File: src/rtl/lcd_arb_pkg.sv
// lcd_arb_pkg: shared FSM states, source ids and PS/2 constants for the LCD write arbiter
package lcd_arb_pkg;
    typedef enum logic [1:0] {ST_IDLE, ST_ISSUE, ST_GAP} state_t;
    localparam logic SRC_KBD = 1'b0;
    localparam logic SRC_CPU = 1'b1;
    localparam logic [7:0] PS2_BREAK = 8'hF0;
endpackage

File: src/rtl/lcd_write_arbiter_if.sv
// lcd_write_arbiter_if: keyboard, processor and LCD signals of the arbiter
//   master: drives kbd_valid/kbd_data and cpu_wr_en/cpu_wr_data
//   master: observes cpu_ready, lcd_wr_en/lcd_wr_data, grant_src and kbd_overflow
//   slave:  the arbiter side of the same signals
interface lcd_write_arbiter_if;
    logic        kbd_valid;
    logic [7:0]  kbd_data;
    logic        cpu_wr_en;
    logic [31:0] cpu_wr_data;
    logic        cpu_ready;
    logic        lcd_wr_en;
    logic [7:0]  lcd_wr_data;
    logic        grant_src;
    logic        kbd_overflow;
    modport master (
        output kbd_valid, kbd_data, cpu_wr_en, cpu_wr_data,
        input  cpu_ready, lcd_wr_en, lcd_wr_data, grant_src, kbd_overflow
    );
    modport slave (
        input  kbd_valid, kbd_data, cpu_wr_en, cpu_wr_data,
        output cpu_ready, lcd_wr_en, lcd_wr_data, grant_src, kbd_overflow
    );
endinterface

File: src/rtl/lcd_arb_fifo.sv
// lcd_arb_fifo: synchronous FIFO buffering keyboard bytes
//   in:  clock, reset, push/push_data, pop
//   out: pop_data (head entry), empty, full
module lcd_arb_fifo #(
    parameter int DEPTH = 8,
    parameter int WIDTH = 8
) (
    input  logic             clock,
    input  logic             reset,
    input  logic             push,
    input  logic [WIDTH-1:0] push_data,
    input  logic             pop,
    output logic [WIDTH-1:0] pop_data,
    output logic             empty,
    output logic             full
);
    localparam int AW = $clog2(DEPTH);
    logic [WIDTH-1:0] mem_q [DEPTH];
    logic [AW:0] wr_q, wr_d, rd_q, rd_d;
    logic do_push, do_pop;
    // The pointers carry one extra MSB, so equal pointers mean empty and
    // pointers differing only in that MSB mean full.
    always_comb begin
        empty = wr_q == rd_q;
        full = (wr_q ^ rd_q) == {1'b1, {AW{1'b0}}};
        do_pop = pop && !empty;
        do_push = push && (!full || do_pop);
        wr_d = wr_q + {{AW{1'b0}}, do_push};
        rd_d = rd_q + {{AW{1'b0}}, do_pop};
        pop_data = mem_q[rd_q[AW-1:0]];
    end
    always_ff @(posedge clock) begin
        if (reset) begin
            wr_q <= '0;
            rd_q <= '0;
        end else begin
            wr_q <= wr_d;
            rd_q <= rd_d;
        end
        if (do_push) mem_q[wr_q[AW-1:0]] <= push_data;
    end
endmodule

File: src/rtl/lcd_write_arbiter.sv
// lcd_write_arbiter: shares the LCD controller between the processor and the PS/2 keyboard echo
//   in:  clock, reset (sync, active high)
//   bus: kbd_valid/kbd_data, cpu_wr_en/cpu_wr_data in; cpu_ready, lcd_wr_en/lcd_wr_data,
//        grant_src, kbd_overflow out
module lcd_write_arbiter
    import lcd_arb_pkg::*;
#(
    parameter int FIFO_DEPTH = 8,
    parameter int GAP_CYCLES = 64,
    parameter bit DROP_BREAK = 1'b1
) (
    input logic clock,
    input logic reset,
    lcd_write_arbiter_if.slave bus
);
    localparam int CW = GAP_CYCLES > 1 ? $clog2(GAP_CYCLES) : 1;
    localparam logic [CW-1:0] GAP_LAST = CW'(GAP_CYCLES - 1);
    state_t state_q, state_d;
    logic [CW-1:0] cnt_q, cnt_d;
    logic hold_valid_q, hold_valid_d;
    logic [7:0] hold_data_q, hold_data_d;
    logic skip_q, skip_d;
    logic overflow_q, overflow_d;
    logic lcd_wr_en_q, lcd_wr_en_d;
    logic [7:0] lcd_wr_data_q, lcd_wr_data_d;
    logic grant_q, grant_d;
    logic push, pop, start, winner, accept;
    logic fifo_empty, fifo_full;
    logic [7:0] fifo_data;
    logic unused_cpu_hi;
    assign unused_cpu_hi = ^bus.cpu_wr_data[31:8];
    lcd_arb_fifo #(.DEPTH(FIFO_DEPTH), .WIDTH(8)) u_fifo (
        .clock(clock),
        .reset(reset),
        .push(push),
        .push_data(bus.kbd_data),
        .pop(pop),
        .pop_data(fifo_data),
        .empty(fifo_empty),
        .full(fifo_full)
    );
    always_comb begin
        // A break code and the byte following it never reach the FIFO.
        push = bus.kbd_valid && !(DROP_BREAK && (skip_q || bus.kbd_data == PS2_BREAK));
        skip_d = DROP_BREAK && bus.kbd_valid ? !skip_q && bus.kbd_data == PS2_BREAK : skip_q;
        // grant_q doubles as last_grant: on a tie the other source wins.
        winner = !fifo_empty && hold_valid_q ? !grant_q : hold_valid_q;
        start = state_q == ST_IDLE && (!fifo_empty || hold_valid_q);
        pop = start && winner == SRC_KBD;
        overflow_d = overflow_q || (push && fifo_full && !pop);
        accept = bus.cpu_wr_en && !hold_valid_q;
        hold_valid_d = accept ? 1'b1 : start && winner == SRC_CPU ? 1'b0 : hold_valid_q;
        hold_data_d = accept ? bus.cpu_wr_data[7:0] : hold_data_q;
        state_d = state_q;
        cnt_d = cnt_q;
        lcd_wr_en_d = 1'b0;
        lcd_wr_data_d = lcd_wr_data_q;
        grant_d = grant_q;
        case (state_q)
            ST_IDLE: if (start) begin
                state_d = ST_ISSUE;
                lcd_wr_en_d = 1'b1;
                lcd_wr_data_d = winner == SRC_CPU ? hold_data_q : fifo_data;
                grant_d = winner;
            end
            ST_ISSUE: begin
                state_d = ST_GAP;
                cnt_d = GAP_LAST;
            end
            default: begin
                state_d = cnt_q == '0 ? ST_IDLE : ST_GAP;
                cnt_d = cnt_q == '0 ? cnt_q : cnt_q - 1'b1;
            end
        endcase
    end
    always_ff @(posedge clock) begin
        if (reset) begin
            state_q <= ST_IDLE;
            cnt_q <= '0;
            hold_valid_q <= 1'b0;
            hold_data_q <= '0;
            skip_q <= 1'b0;
            overflow_q <= 1'b0;
            lcd_wr_en_q <= 1'b0;
            lcd_wr_data_q <= '0;
            grant_q <= SRC_KBD;
        end else begin
            state_q <= state_d;
            cnt_q <= cnt_d;
            hold_valid_q <= hold_valid_d;
            hold_data_q <= hold_data_d;
            skip_q <= skip_d;
            overflow_q <= overflow_d;
            lcd_wr_en_q <= lcd_wr_en_d;
            lcd_wr_data_q <= lcd_wr_data_d;
            grant_q <= grant_d;
        end
    end
    assign bus.cpu_ready = !hold_valid_q;
    assign bus.lcd_wr_en = lcd_wr_en_q;
    assign bus.lcd_wr_data = lcd_wr_data_q;
    assign bus.grant_src = grant_q;
    assign bus.kbd_overflow = overflow_q;
endmodule

File: src/flat_wrapper.sv
// flat-port wrapper written by rule: the top's interface ports become plain ports
module lcd_write_arbiter_flat import lcd_arb_pkg::*;
#(
    parameter int FIFO_DEPTH = 8,
    parameter int GAP_CYCLES = 64,
    parameter bit DROP_BREAK = 1'b1
)
  (clock, reset, bus_kbd_valid, bus_kbd_data, bus_cpu_wr_en, bus_cpu_wr_data, bus_cpu_ready, bus_lcd_wr_en, bus_lcd_wr_data, bus_grant_src, bus_kbd_overflow);
  lcd_write_arbiter_if bus_i ();
  input logic clock;
  input logic reset;
  input wire logic [$bits(bus_i.kbd_valid)-1:0] bus_kbd_valid;
  input wire logic [$bits(bus_i.kbd_data)-1:0] bus_kbd_data;
  input wire logic [$bits(bus_i.cpu_wr_en)-1:0] bus_cpu_wr_en;
  input wire logic [$bits(bus_i.cpu_wr_data)-1:0] bus_cpu_wr_data;
  output wire logic [$bits(bus_i.cpu_ready)-1:0] bus_cpu_ready;
  output wire logic [$bits(bus_i.lcd_wr_en)-1:0] bus_lcd_wr_en;
  output wire logic [$bits(bus_i.lcd_wr_data)-1:0] bus_lcd_wr_data;
  output wire logic [$bits(bus_i.grant_src)-1:0] bus_grant_src;
  output wire logic [$bits(bus_i.kbd_overflow)-1:0] bus_kbd_overflow;
  assign bus_i.kbd_valid = bus_kbd_valid;
  assign bus_i.kbd_data = bus_kbd_data;
  assign bus_i.cpu_wr_en = bus_cpu_wr_en;
  assign bus_i.cpu_wr_data = bus_cpu_wr_data;
  assign bus_cpu_ready = bus_i.cpu_ready;
  assign bus_lcd_wr_en = bus_i.lcd_wr_en;
  assign bus_lcd_wr_data = bus_i.lcd_wr_data;
  assign bus_grant_src = bus_i.grant_src;
  assign bus_kbd_overflow = bus_i.kbd_overflow;
  lcd_write_arbiter #(.FIFO_DEPTH(FIFO_DEPTH), .GAP_CYCLES(GAP_CYCLES), .DROP_BREAK(DROP_BREAK)) u_core (.clock(clock), .reset(reset), .bus(bus_i));
endmodule
File: config.mk
export PLATFORM = ihp-sg13g2
export DESIGN_NAME = lcd_write_arbiter_flat
export DESIGN_NICKNAME = d
export VERILOG_FILES = /design/src/rtl/lcd_arb_pkg.sv /design/src/rtl/lcd_write_arbiter_if.sv /design/src/rtl/lcd_arb_fifo.sv /design/src/rtl/lcd_write_arbiter.sv /design/src/flat_wrapper.sv
export SDC_FILE = /design/constraint.sdc
export NUM_CORES = 1
export LEC_CHECK = 0
export ABC_AREA = 1
export BUFFER_PORTS_ARGS = -buffer_cell sg13g2_buf_2
export CAP_MARGIN = 30
export CORE_MARGIN = 22
export CORE_UTILIZATION = 40
export CTS_CLUSTER_DIAMETER = 40
export DETAILED_ROUTE_END_ITERATION = 10
export GPL_ROUTABILITY_DRIVEN = 0
export SLEW_MARGIN = 25
export SYNTH_ARGS = -nofsm -noshare
export SYNTH_HDL_FRONTEND = slang
export SYNTH_SLANG_ARGS = --single-unit
File: constraint.sdc
create_clock -name clock -period 1.9 [get_ports clock]
set_clock_uncertainty 0.2 [all_clocks]
set_input_delay 0.19 -clock clock [delete_from_list [all_inputs] [get_ports clock]]
set_output_delay 0.19 -clock clock [all_outputs]
set_load 0.01 [all_outputs]
Word level (Yosys, flattened, before mapping)
Memory sizes are Yosys's and may differ from the RTL's. A register that Yosys moved wholly into a read port is not among the register bits.
Cells that the tools add are included.
{"block": "op_classes", "shift": 0, "n_addsub": 3, "n_div": 0, "n_reduce_logical": 28, "n_eq_ne": 6, "magnitude_cmp": 0, "n_mux": 13, "bitwise_logic": 3, "multipliers": 0}
{"op": "$pmux 6 s2", "n": 1}
{"op": "$logic_and 1x1->1", "n": 11}
{"op": "$add 4x1->4", "n": 2}
{"op": "$eq 8x8->1 const B", "n": 1}
{"op": "$mux 8", "n": 1}
{"op": "$logic_not 1->1", "n": 7}
{"op": "$logic_not 6->1", "n": 1}
{"op": "$mux 1", "n": 6}
{"op": "$mux 6", "n": 1}
{"op": "$sub 6x1->6 const B", "n": 1}
{"op": "$eq 4x4->1", "n": 1}
{"op": "$eq 4x4->1 const B", "n": 1}
{"op": "$logic_or 1x1->1", "n": 4}
{"op": "$mux 2", "n": 2}
{"op": "$pmux 2 s2", "n": 1}
{"op": "$reduce_and 2->1", "n": 2}
{"op": "$xor 4x4->4", "n": 1}
{"op": "$mux 3", "n": 1}
{"op": "$eq 2x1->1 const B", "n": 1}
{"op": "$logic_not 2->1", "n": 1}
{"op": "$ne 2x1->1 const B", "n": 1}
{"op": "$ne 2x2->1 const B", "n": 1}
{"op": "$not 1->1", "n": 2}
{"op": "$reduce_bool 2->1", "n": 1}
{"op": "$reduce_or 2->1", "n": 1}
{"block": "word_totals", "latch_bits": 0, "elab_cells": 65, "register_bits": 37, "ram_bits": 64, "n_memories": 1, "romBits": 0}
{"memory": "u_core.u_fifo.mem_q", "depth": 8, "width": 8, "read_ports": 1, "rd_ports_with_merged_regs": 1, "wr": 1, "line_no": "lcd_arb_fifo.sv:18", "text": "logic [WIDTH-1:0] mem_q [DEPTH];"}

Depth between registers and ports, before layout
Gate-level depths: netlist (run 1).
{"block": "logic_depth", "ltp_word": 11, "ltp_mapped": 14}

Hierarchy
Synthesis (run 1) repeated with hierarchy kept, for this count alone.
{"block": "unflattened", "cells_unflattened": 544, "area_unflattened_um2": 8835.8}
{"mod": "lcd_arb_fifo", "instances": 1, "cells_each": 389, "seq_area_each_um2": 3527.2, "area_per_inst_um2": 6372.2}
{"mod": "lcd_write_arbiter", "instances": 1, "cells_each": 155, "seq_area_each_um2": 1420.7, "area_per_inst_um2": 2463.7}

Worst setup path before layout (run 1)
OpenSTA, ideal clock, no wires.
{"block": "synth_timing", "path_type": "register to register", "startpoint": "register u_core.u_fifo.wr_q[0]", "endpoint": "memory u_core.u_fifo.mem_q[7][4]", "arrival_time_ps": 1127, "stages_incl_launch_ff": 14, "path_buffers": 4, "required_ps": 1573, "setup_slack_ps": 446, "cell_sequence": "dfrbpq_1 > buf_8 > xnor2_1 > nand3_1 > nor3_2 > nor2_2 > nand2_2 > a21oi_2 > buf_8 > nand3_1 > buf_4 > buf_16 > nand2_2 > o21ai_1"}
{"block": "synth_via", "elab_chain_cells": 11, "word_cells_on_any_way": 16}
{"element": "from (decl)", "line_no": "lcd_arb_fifo.sv:19", "text": "logic [AW:0] wr_q, wr_d, rd_q, rd_d;"}
{"element": "from (signal assigned)", "line_no": "lcd_arb_fifo.sv:37", "text": "wr_q <= wr_d;"}
{"element": "$eq 4x4->1", "line_no": "lcd_arb_fifo.sv:24", "text": "empty = wr_q == rd_q;"}
{"element": "$logic_not 1->1", "line_no": "lcd_arb_fifo.sv:26, lcd_write_arbiter.sv:47, lcd_write_arbiter.sv:48"}
{"element": "$logic_and 1x1->1", "line_no": "lcd_write_arbiter.sv:47", "text": "winner = !fifo_empty && hold_valid_q ? !grant_q : hold_valid_q;"}
{"element": "$mux 1", "line_no": "lcd_write_arbiter.sv:47"}
{"element": "$not 1->1", "line_no": "lcd_write_arbiter.sv:49", "text": "pop = start && winner == SRC_KBD;"}
{"element": "$logic_and 1x1->1", "line_no": "lcd_write_arbiter.sv:49"}
{"element": "$logic_and 1x1->1", "line_no": "lcd_arb_fifo.sv:26", "text": "do_pop = pop && !empty;"}
{"element": "$logic_or 1x1->1", "line_no": "lcd_arb_fifo.sv:27", "text": "do_push = push && (!full || do_pop);"}
{"element": "$logic_and 1x1->1", "line_no": "lcd_arb_fifo.sv:27"}
{"element": "$mux 1", "line_no": "lcd_arb_fifo.sv:40", "text": "if (do_push) mem_q[wr_q[AW-1:0]] <= push_data;"}
{"element": "$mux 1 (not written as such)", "line_no": "lcd_arb_fifo.sv:40"}
{"element": "to (decl)", "line_no": "lcd_arb_fifo.sv:18"}
Several ways; a longest one is shown, not always the timed one.

Worst setup path in the final report (run 1)
{"block": "layout_timing", "startpoint": "input bus_kbd_data[1]", "endpoint": "memory u_core.u_fifo.mem_q[7][2]"}
{"block": "layout_via", "elab_chain_cells": 7}
{"element": "from (decl)", "line_no": "flat_wrapper.sv:13", "text": "input wire logic [$bits(bus_i.kbd_data)-1:0] bus_kbd_data;"}
{"element": "$eq 8x8->1", "line_no": "lcd_write_arbiter.sv:44", "text": "push = bus.kbd_valid && !(DROP_BREAK && (skip_q || bus.kbd_data == PS2_BREAK));"}
{"element": "$logic_or 1x1->1", "line_no": "lcd_write_arbiter.sv:44"}
{"element": "$logic_not 1->1", "line_no": "lcd_write_arbiter.sv:44"}
{"element": "$logic_and 1x1->1", "line_no": "lcd_write_arbiter.sv:44"}
{"element": "$logic_and 1x1->1", "line_no": "lcd_arb_fifo.sv:27"}
{"element": "$mux 1", "line_no": "lcd_arb_fifo.sv:40"}
{"element": "$mux 1 (not written as such)", "line_no": "lcd_arb_fifo.sv:40"}
Every way passes these cells.

==> out/metrics.yaml, run 1 <==
pwr:
  p_int_uw: 5240
  seq_power_share: 0.523
  pwr-share-clk: 0.281
  power_density_nw_per_um2: 613
  pwr-share-comb: 0.196
  p_leak_uw: 0.745
  switching_share: 0.234
  peakVddDrop_v: 0.00572
  power.switching_uw: 1600
place:
  hpwl_um: 11900
  portBuffers: 31
  dp_cells: 707
timing:
  maxSlewHeadroom: 0.875
  finalCriticalPeriod_ps: 1750
  rsz0062_at_grt: "no"
  timing.final.crit_share: 0.919
  tns_ps: 0
  drv_fanout: 1
  tightest_slew_ps: 313
  fmax_mhz: 573
  hold_viol: 0
  setup_viol: 0
  slew_violations: 0
setup_path:
  critPathArrivalTime_ps: 1710
  critical_path.slowest_cell: "dlygate4sd3_1"
  crit_start: "bus_kbd_data[1]"
  worstPathMaxFanout: 8
  slowest_delay_ps: 360
  endpoint: "u_core.u_fifo.mem_q[7][2]$_DFFE_PP_"
  crit_chain: "dlygate4sd3_1, buf_2, inv_2, nand4_1, nor2_1, nor3_1, inv_1, a21oi_2, buf_1, nand3_1, buf_4, buf_2, nand2_1, o21ai_1"
  r2r_end: "u_core.u_fifo.mem_q[7][2]$_DFFE_PP_"
  r2r_start: "u_core.u_fifo.wr_q[1]$_SDFF_PP0_"
  crit_path_start_kind: "input port"
  r2r_cells: 12
  path_class: "input port to register"
  r2r_setup_slack_ps: 190
  cp_common_cell: "buf_2"
  worstPathRequired_ps: 1860
  critPathCaptureType: "register"
floorplan:
  taps: 0
  initial_core_util: 0.410
  die_h_um: 195
  dieArea_sq_um: 37900
  core_sq_um: 22100
  io_pins: 56
  rows: 39
  die_x_um: 195
clock_network:
  tritoncts: "built"
  numCtsBuffers: 17
  path_clk_slew_ps: 30
  clk_latency_ps: 300
  root_buffer: "buf_8"
  cts.sinks: 101
  htreeDepth: 4
  cts_max_path_buffers: 2
route:
  detail_route.iter0.violations: 197
  viasPerCell: 5.35
  metal2_length_um: 9610
  routed.top_layer: "Metal4"
  drc: 0
  dr.pass1.iters: 4
  dr_total_vias: 4070
  wirelength_um: 15900
  dr_wl_metal4_um: 385
  antenna_left: 0
  wire_per_inst_um: 20.9
  wl_metal3_um: 5920
grt:
  grt_overflow: 0
  grt_pass1_vias: 4155
  antenna_found_initial: 0
  grt_max_degree: 17
  grt_pass1_wl_um: 25700
  grt_usage: 0.0579
hold_path:
  min_path_cells: 2
  hold_path.class: "register to register"
synthesis:
  ys_seq_area_frac: 0.545
  ys_seq_elements: 101
  synthFlopType: "dfrbpq_1"
  yosys_warnings: 1
  ys_types: 28
  syn-instance-count: 562
  synth.avg_cell_area_sq_um: 16.2
  syn_area_sq_um: 9080
status:
  violations: "fanout limit"
  status: "finished with violations"
final_layout:
  final_common_cell: "tiehi"
  nets: 796
  final_cell_mix: "tiehi, o21ai_1, dfrbpq_1"
  drive_above_1_share: 0.117
  multi_input_area_sq_um: 3260
  fillCellCount: 1300
  syn2layout_area_growth_pct: 22.6
  stdcell_count: 761
  regArea_sq_um: 4950
  diodes: 0
run:
  maxCapViolCount: 0
==> layer usage <==
metal | track usage | vias up
Metal1 | - | 2214
Metal2 | 0.161 | 1794
Metal3 | 0.0803 | 62
Metal4 | 0 | 0
Metal5 | 0 | -
==> worst max-delay path, delay by kind of cell <==
kind,cells,cell delay [ps]
buffers and inverters,7,890
and+or+nand+nor,5,520
AOI/OAI and AO/OA,2,110
==> stage by stage <==
| stage | hold slack [ps] | power [uW] | util | setup slack, ps | area (sq um) |
|---|---|---|---|---|---|
| final | 87.5 | 6830 | 0.503 | 154 | 11100 |
| after global routing | 97.2 | 7140 | 0.503 | 4.47 | 11100 |
| after CTS | 88.2 | 6870 | 0.500 | 125 | 11100 |
| after detailed placement | 78.9 | 4910 | 0.448 | 130 | 9930 |
| after global placement | 76.5 | 4850 | 0.448 | 178 | 9930 |
| after floorplan | 65.1 | 4500 | - | 446 | 9810 |
==> layout make-up <==
cell class                      count  share of cell area
Clock buffer                       17              0.0673
Clock inverter                     11             0.00537
Inverter                           56              0.0282
Multi-Input combinational cell    366               0.292
Sequential cell                   101               0.444
Tie cell                          101              0.0658
Timing Repair Buffer              109              0.0967
==> repair_timing <==
action | 4_1_cts | 5_1_grt
hold endpoints to repair | 51 | 0
gates resized for setup | 0 | 10
hold buffers | 21 | 0
endpoints found under the setup margin | 0 | 43
setup buffers | 0 | 5
==> power groups by stage <==
stage / Combinational, uW / Sequential (uW) / Clock [uW]
finish: 1340 / 3570 / 1920
global route: 1520 / 3610 / 2020
CTS: 1350 / 3580 / 1950
detailed placement: 1310 / 3600 / 0
global placement: 1270 / 3590 / 0
floorplan: 932 / 3570 / 0
==> sequential cells by signal (all words and copies together), names as in the netlist <==
name / cells
u_core.bus.lcd_wr_en: 1
u_core.state_q: 2
u_core.hold_data_q: 8
u_core.u_fifo.rd_q: 4
u_core.cnt_q: 6
u_core.bus.kbd_overflow: 1
u_core.u_fifo.wr_q: 4
u_core.hold_valid_q: 1
u_core.u_fifo.mem_q: 64
u_core.skip_q: 1
u_core.bus.grant_src: 1
u_core.bus.lcd_wr_data: 8
==> synth_stat cells (7+ instances only) <==
library cell,number,area [sq um]
nand2b_1,33,299
dfrbpq_1,101,4950
inv_1,51,278
nor2_1,27,196
o21ai_1,99,898
nand3_1,27,245
nand2_2,14,152
nand2_1,69,501
a21oi_1,59,535
buf_4,7,102
a22oi_1,8,86.8
buf_8,12,283
buf_1,18,131
==> how the worst min path moves through the flow <==
stage,startpoint,endpoint,slack (ps)
final,u_core.u_fifo.mem_q[5][6]$_DFFE_PP_,u_core.u_fifo.mem_q[5][6]$_DFFE_PP_,90
after global routing,u_core.u_fifo.mem_q[1][3]$_DFFE_PP_,u_core.u_fifo.mem_q[1][3]$_DFFE_PP_,100
after CTS,u_core.u_fifo.mem_q[1][6]$_DFFE_PP_,u_core.u_fifo.mem_q[1][6]$_DFFE_PP_,90
after detailed placement,u_core.u_fifo.mem_q[1][6]$_DFFE_PP_,u_core.u_fifo.mem_q[1][6]$_DFFE_PP_,80
after global placement,u_core.u_fifo.mem_q[0][3]$_DFFE_PP_,u_core.u_fifo.mem_q[0][3]$_DFFE_PP_,80
after floorplan,u_core.u_fifo.mem_q[1][1]$_DFFE_PP_,u_core.u_fifo.mem_q[1][1]$_DFFE_PP_,70
==> kinds of logic after synthesis <==
kind of cell,synth area share
xor+xnor,0.0112
buf+inv,0.0963
simple gates,0.178
other cells,0.000799
compound gates,0.169
flops,0.545
Note: power is estimated with default switching activity, not from simulation.
==> run 2: changes to the inputs <==
- ABC_CLOCK_PERIOD_IN_PS: not set -> 1900
- SYNTH_HIERARCHICAL: not set -> 1
==> out/metrics.yaml, run 2 <==
status:
  status: "finished with violations"
  violations: "hold timing, fanout limit"
final_layout:
  regArea_sq_um: 4950
  multi_input_area_sq_um: 3270
  stdcell_count: 750
  final_common_cell: "o21ai_1"
  diodes: 0
  fillCellCount: 1281
  syn2layout_area_growth_pct: 25.2
  nets: 785
  drive_above_1_share: 0.123
  final_cell_mix: "o21ai_1, dfrbpq_1, tiehi"
  largest_reg_flops: 64
timing:
  tns_ps: 0
  slew_violations: 0
  timing.final.crit_share: 0.928
  hold_viol: 1
  drv_fanout: 1
  setup_viol: 0
  hold_slack_ps: -4.35
  fmax_mhz: 567
  finalCriticalPeriod_ps: 1760
  tightest_slew_ps: 227
  maxSlewHeadroom: 0.910
setup_path:
  worstPathRequired_ps: 1870
  r2r_start: "u_core/u_fifo/rd_q[3]$_SDFF_PP0_"
  worstPathMaxFanout: 6
  critPathBufInv: 3
  path_class: "register to register"
  crit_path_start_kind: "register"
  critPathArrivalTime_ps: 1730
  slowest_delay_ps: 200
  crit_family: "simple AND/OR/NAND/NOR gates"
  r2r_cells: 12
  crit_chain: "xor2_1, nor3_2, a21oi_1, inv_1, nor2_2, inv_1, nand3_1, nand2_2, nor2b_2, nand2_2, buf_2, o21ai_1"
  critical_path.slowest_cell: "dfrbpq_1"
  crit_start: "u_core/u_fifo/rd_q[3]$_SDFF_PP0_"
  critPathCaptureType: "register"
  path_depth: 12
route:
  dr_total_vias: 4040
  routed.top_layer: "Metal4"
  antenna_left: 0
  detail_route.iter0.violations: 225
  wl_metal3_um: 6130
  wirelength_um: 15900
  metal2_length_um: 9160
  wire_per_inst_um: 21.2
  viasPerCell: 5.39
  dr.pass1.iters: 4
  dr_wl_metal4_um: 568
  drc: 0
floorplan:
  core_sq_um: 21900
  io_pins: 56
  die_x_um: 193
  initial_core_util: 0.404
  rows: 39
  die_h_um: 193
  taps: 0
  dieArea_sq_um: 37100
synthesis:
  synth-simple-area-share: 0.156
  synth_top_area_share: 0.560
  synth_comb_area_leader: "compound AO/OA/AOI/OAI gates"
  synth_common_cells: "o21ai_1, dfrbpq_1, nand2_1, inv_1, a21oi_1"
  ys_types: 28
  ys_seq_elements: 101
  ys_seq_area_frac: 0.560
  yosys_warnings: 5
  synth.avg_cell_area_sq_um: 16.2
  synth_mux_area_frac: 0.0164
  synth-xor-area-share: 0.00986
  netlist_top_cells_area: "dfrbpq_1, o21ai_1, nand2_1"
  syn-instance-count: 544
  synth-compound-area-share: 0.187
  syn_area_sq_um: 8840
  synth_most_common_cell: "o21ai_1"
  synthFlopType: "dfrbpq_1"
  synth_area_leader_cell: "dfrbpq_1"
pwr:
  power.switching_uw: 1250
  switching_share: 0.202
  pwr-share-clk: 0.310
  pwr-share-comb: 0.133
  power_density_nw_per_um2: 560
  peakVddDrop_v: 0.0189
  p_int_uw: 4940
  total_power_uw: 6190
  p_leak_uw: 0.731
  seq_power_share: 0.557
grt:
  grt_pass1_vias: 3993
  grt_usage: 0.0590
  grt_pass1_wl_um: 24900
  antenna_found_initial: 0
  grt_overflow: 0
  grt_max_degree: 17
clock_network:
  cts.sinks: 101
  tritoncts: "built"
  numCtsBuffers: 17
  path_clk_slew_ps: 30
  htreeDepth: 4
  cts_max_path_buffers: 2
  clk_latency_ps: 300
  root_buffer: "buf_8"
run:
  maxCapViolCount: 0
hold_path:
  hold_path.startpoint: "bus_kbd_data[6]"
  hold_path.class: "input port to register"
  min_path_cells: 5
place:
  portBuffers: 31
  hpwl_um: 11900
  dp_cells: 702
run 2: timing repair:
action                                 in CTS  in global routing
resized for setup                           0                  5
endpoints found under the hold margin      13                  0
hold buffers                               12                  0
setup buffers                               0                  8
setup endpoints to repair                   0                 56
run 2: per-stage QoR:
step / setup WS (ps) / utilization / hold slack, ps / area, sq um
3_3_place_gp: 126 / 0.456 / 78.0 / 9960
4_1_cts: 53.5 / 0.502 / 9.89 / 11000
2_1_floorplan: 101 / - / 39.9 / 9550
3_5_place_dp: 69.0 / 0.456 / 81.2 / 9960
6_report: 137 / 0.506 / -4.35 / 11100
5_1_grt: -9.24 / 0.506 / 17.9 / 11100
run 2: layer usage:
metal,up-vias,track usage
Metal5,-,0
Metal1,2186,-
Metal3,87,0.0856
Metal4,0,0
Metal2,1767,0.159
run 2: worst reg2reg max path, stage delays in order, from the launching register on:
cell and delay [ps]:
dfrbpq_1 200, xor2_1 180, nor3_2 80, a21oi_1 80, inv_1 50, nor2_2 80, inv_1 80, nand3_1 80
nand2_2 70, nor2b_2 130, nand2_2 160, buf_2 150, o21ai_1 90
run 2: kinds of logic after synthesis:
group,count (synthesis)
AO/OA/AOI/OAI,179
AND/OR/NAND/NOR,169
flip-flops,101
buffers and inverters,79
multiplexers,8
XOR/XNOR,6
other,2
run 2: area by class of cell:
class	instances	share of cell area
clock buffers	17	0.0677
clock inverters	11	0.00541
inverters	54	0.0269
multi-input cells	362	0.296
flip-flops and latches	101	0.447
tie cells	101	0.0663
repair buffers	104	0.0907
run 2: power by group through the flow:
stage          Combinational (uW)  Clock [uW]  Sequential (uW)
2_1_floorplan                 566           0             3450
3_3_place_gp                  773           0             3470
3_5_place_dp                  798           0             3480
4_1_cts                       822        1950             3450
5_1_grt                       935        2030             3470
6_report                      825        1920             3450
run 2: worst paths after layout:
kind	endpoint	slack, ps
worst min-delay path	u_core/skip_q$_SDFFE_PP0P_	-4
worst min register to register	u_core/u_fifo/mem_q[0][4]$_DFFE_PP_	90
worst max-delay path	u_core/u_fifo/mem_q[3][6]$_DFFE_PP_	140
worst max register to register	u_core/u_fifo/mem_q[3][6]$_DFFE_PP_	140
==> run 3: changes to the inputs <==
- CORE_UTILIZATION: 40 -> 45
- CTS_CLUSTER_DIAMETER: 40 -> 30
- PLACE_DENSITY: not set -> 0.66
==> out/metrics.yaml, run 3 (synthesis results as in run 2) <==
status:
  violations: "fanout limit"
  status: "finished with violations"
timing:
  finalCriticalPeriod_ps: 1810
  fmax_mhz: 553
  hold_viol: 0
  timing.final.crit_share: 0.952
  drv_fanout: 1
  setup_viol: 0
  slew_violations: 0
  tightest_slew_ps: 212
  maxSlewHeadroom: 0.915
  tns_ps: 0
setup_path:
  r2r_start: "u_core/u_fifo/rd_q[3]$_SDFF_PP0_"
  r2r_end: "u_core/u_fifo/mem_q[0][1]$_DFFE_PP_"
  worstPathMaxFanout: 7
  critPathArrivalTime_ps: 1770
  critical_path.slowest_cell: "dfrbpq_1"
  crit_chain: "xor2_1, nor3_2, a21oi_1, inv_1, nor2_2, inv_2, nand3_1, nand2_2, nor2_2, nand2_2, buf_1, o21ai_1"
  worstPathRequired_ps: 1860
  r2r_cells: 12
  path_class: "register to register"
  critPathCaptureType: "register"
  r2r_setup_slack_ps: 90
  crit_path_start_kind: "register"
  slowest_delay_ps: 210
pwr:
  p_leak_uw: 0.555
  total_power_uw: 6210
  power_density_nw_per_um2: 557
  peakVddDrop_v: 0.0111
run:
  maxCapViolCount: 0
final_layout:
  stdcell_count: 755
  largest_reg_flops: 64
  nets: 790
  fillCellCount: 1032
  drive_above_1_share: 0.130
  stdcell_area_sq_um: 11100
  final_cell_mix: "o21ai_1, dfrbpq_1, tiehi"
  syn2layout_area_growth_pct: 26.1
  final_core_util: 0.586
  final_common_cell: "o21ai_1"
  diodes: 0
grt:
  use_metal3: 0.101
  grt_pass1_vias: 4163
  grt_use_metal2: 0.167
  grt_usage: 0.0652
  grt_max_degree: 17
  antenna_found_initial: 0
  grt_overflow: 0
  grt_use_metal4: 0.000667
  busiest_layer: "Metal2"
  grt_pass1_wl_um: 25300
hold_path:
  min_to: "u_core/skip_q$_SDFFE_PP0P_"
  hold_path.class: "input port to register"
  hold_path.startpoint: "bus_kbd_data[6]"
  min_path_cells: 5
floorplan:
  rows: 36
  die_h_um: 184
  taps: 0
  die_x_um: 184
  core_sq_um: 19000
  initial_core_util: 0.465
  dieArea_sq_um: 33900
  io_pins: 56
route:
  viasPerCell: 5.46
  antenna_left: 0
  wire_per_inst_um: 21.3
  drc: 0
  dr.pass1.iters: 4
  dr_total_vias: 4125
  wirelength_um: 16100
  detail_route.iter0.violations: 186
clock_network:
  htreeDepth: 4
  path_clk_slew_ps: 30
  cts_max_path_buffers: 2
  root_buffer: "buf_8"
  tritoncts: "built"
  clk_latency_ps: 300
  cts.sinks: 101
  numCtsBuffers: 17
place:
  portBuffers: 31
  dp_cells: 699
  hpwl_um: 11800
  placed_area_sq_um: 9970
## run 3: changes by cell type in the layout (fill, tap and decap cells not counted), sizes merged
cell	previous run	this run
buf	109	114
## run 3: where the power goes
| group | switching, uW | internal, uW |
|---|---|---|
| Sequential | 116 | 3330 |
| Combinational | 500 | 346 |
| Clock | 637 | 1280 |
## run 3: worst max-delay path by stage
stage                                startpoint                             endpoint  cells after the start
6_report       u_core/u_fifo/rd_q[3]$_SDFF_PP0_  u_core/u_fifo/mem_q[0][1]$_DFFE_PP_                     12
5_1_grt        u_core/u_fifo/rd_q[0]$_SDFF_PP0_  u_core/u_fifo/mem_q[3][5]$_DFFE_PP_                     15
4_1_cts        u_core/u_fifo/rd_q[3]$_SDFF_PP0_  u_core/u_fifo/mem_q[5][0]$_DFFE_PP_                     12
3_5_place_dp   u_core/u_fifo/rd_q[2]$_SDFF_PP0_  u_core/u_fifo/mem_q[3][1]$_DFFE_PP_                     14
3_3_place_gp   u_core/u_fifo/rd_q[2]$_SDFF_PP0_  u_core/u_fifo/mem_q[3][0]$_DFFE_PP_                     14
2_1_floorplan  u_core/u_fifo/wr_q[0]$_SDFF_PP0_  u_core/u_fifo/mem_q[6][5]$_DFFE_PP_                     14
## run 3: area by class of cell
class / instances / area, sq um / area share
clock buffer: 17 / 749 / 0.0673
clock inverter: 11 / 59.9 / 0.00537
sequential: 101 / 4950 / 0.444
tie: 101 / 733 / 0.0658
inverter: 54 / 299 / 0.0269
timing repair buffer: 109 / 1080 / 0.0966
multi-input combinational: 362 / 3280 / 0.294
## run 3: critical path: cells and delay by family, from the launching register on
family	cells	cell delay, ps
xor+xnor	1	200
simple gates	6	650
flops	1	210
buf+inv	3	250
compound gates	2	190
## run 3: stage by stage
stage / worst slack, ps / hold slack (ps)
2_1_floorplan: 101 / 39.9
3_3_place_gp: 47.1 / 78.1
4_1_cts: 12.5 / 13.0
5_1_grt: -37.1 / 3.81
3_5_place_dp: -14.7 / 82.5
6_report: 90.9 / 2.18
## run 3: what timing repair did
item / CTS / global route
gates resized for setup: 1 / 8
setup buffers: 0 / 16
hold endpoints to repair: 13 / 0
setup endpoints to repair: 17 / 61
pin swaps: 0 / 7
hold buffers: 12 / 0
## run 3: metal layers
layer / part of all wire / wire, um
Metal2: 0.56 / 9020
Metal4: 0.015 / 239
Metal5: 0.00012 / 2
Metal3: 0.42 / 6800
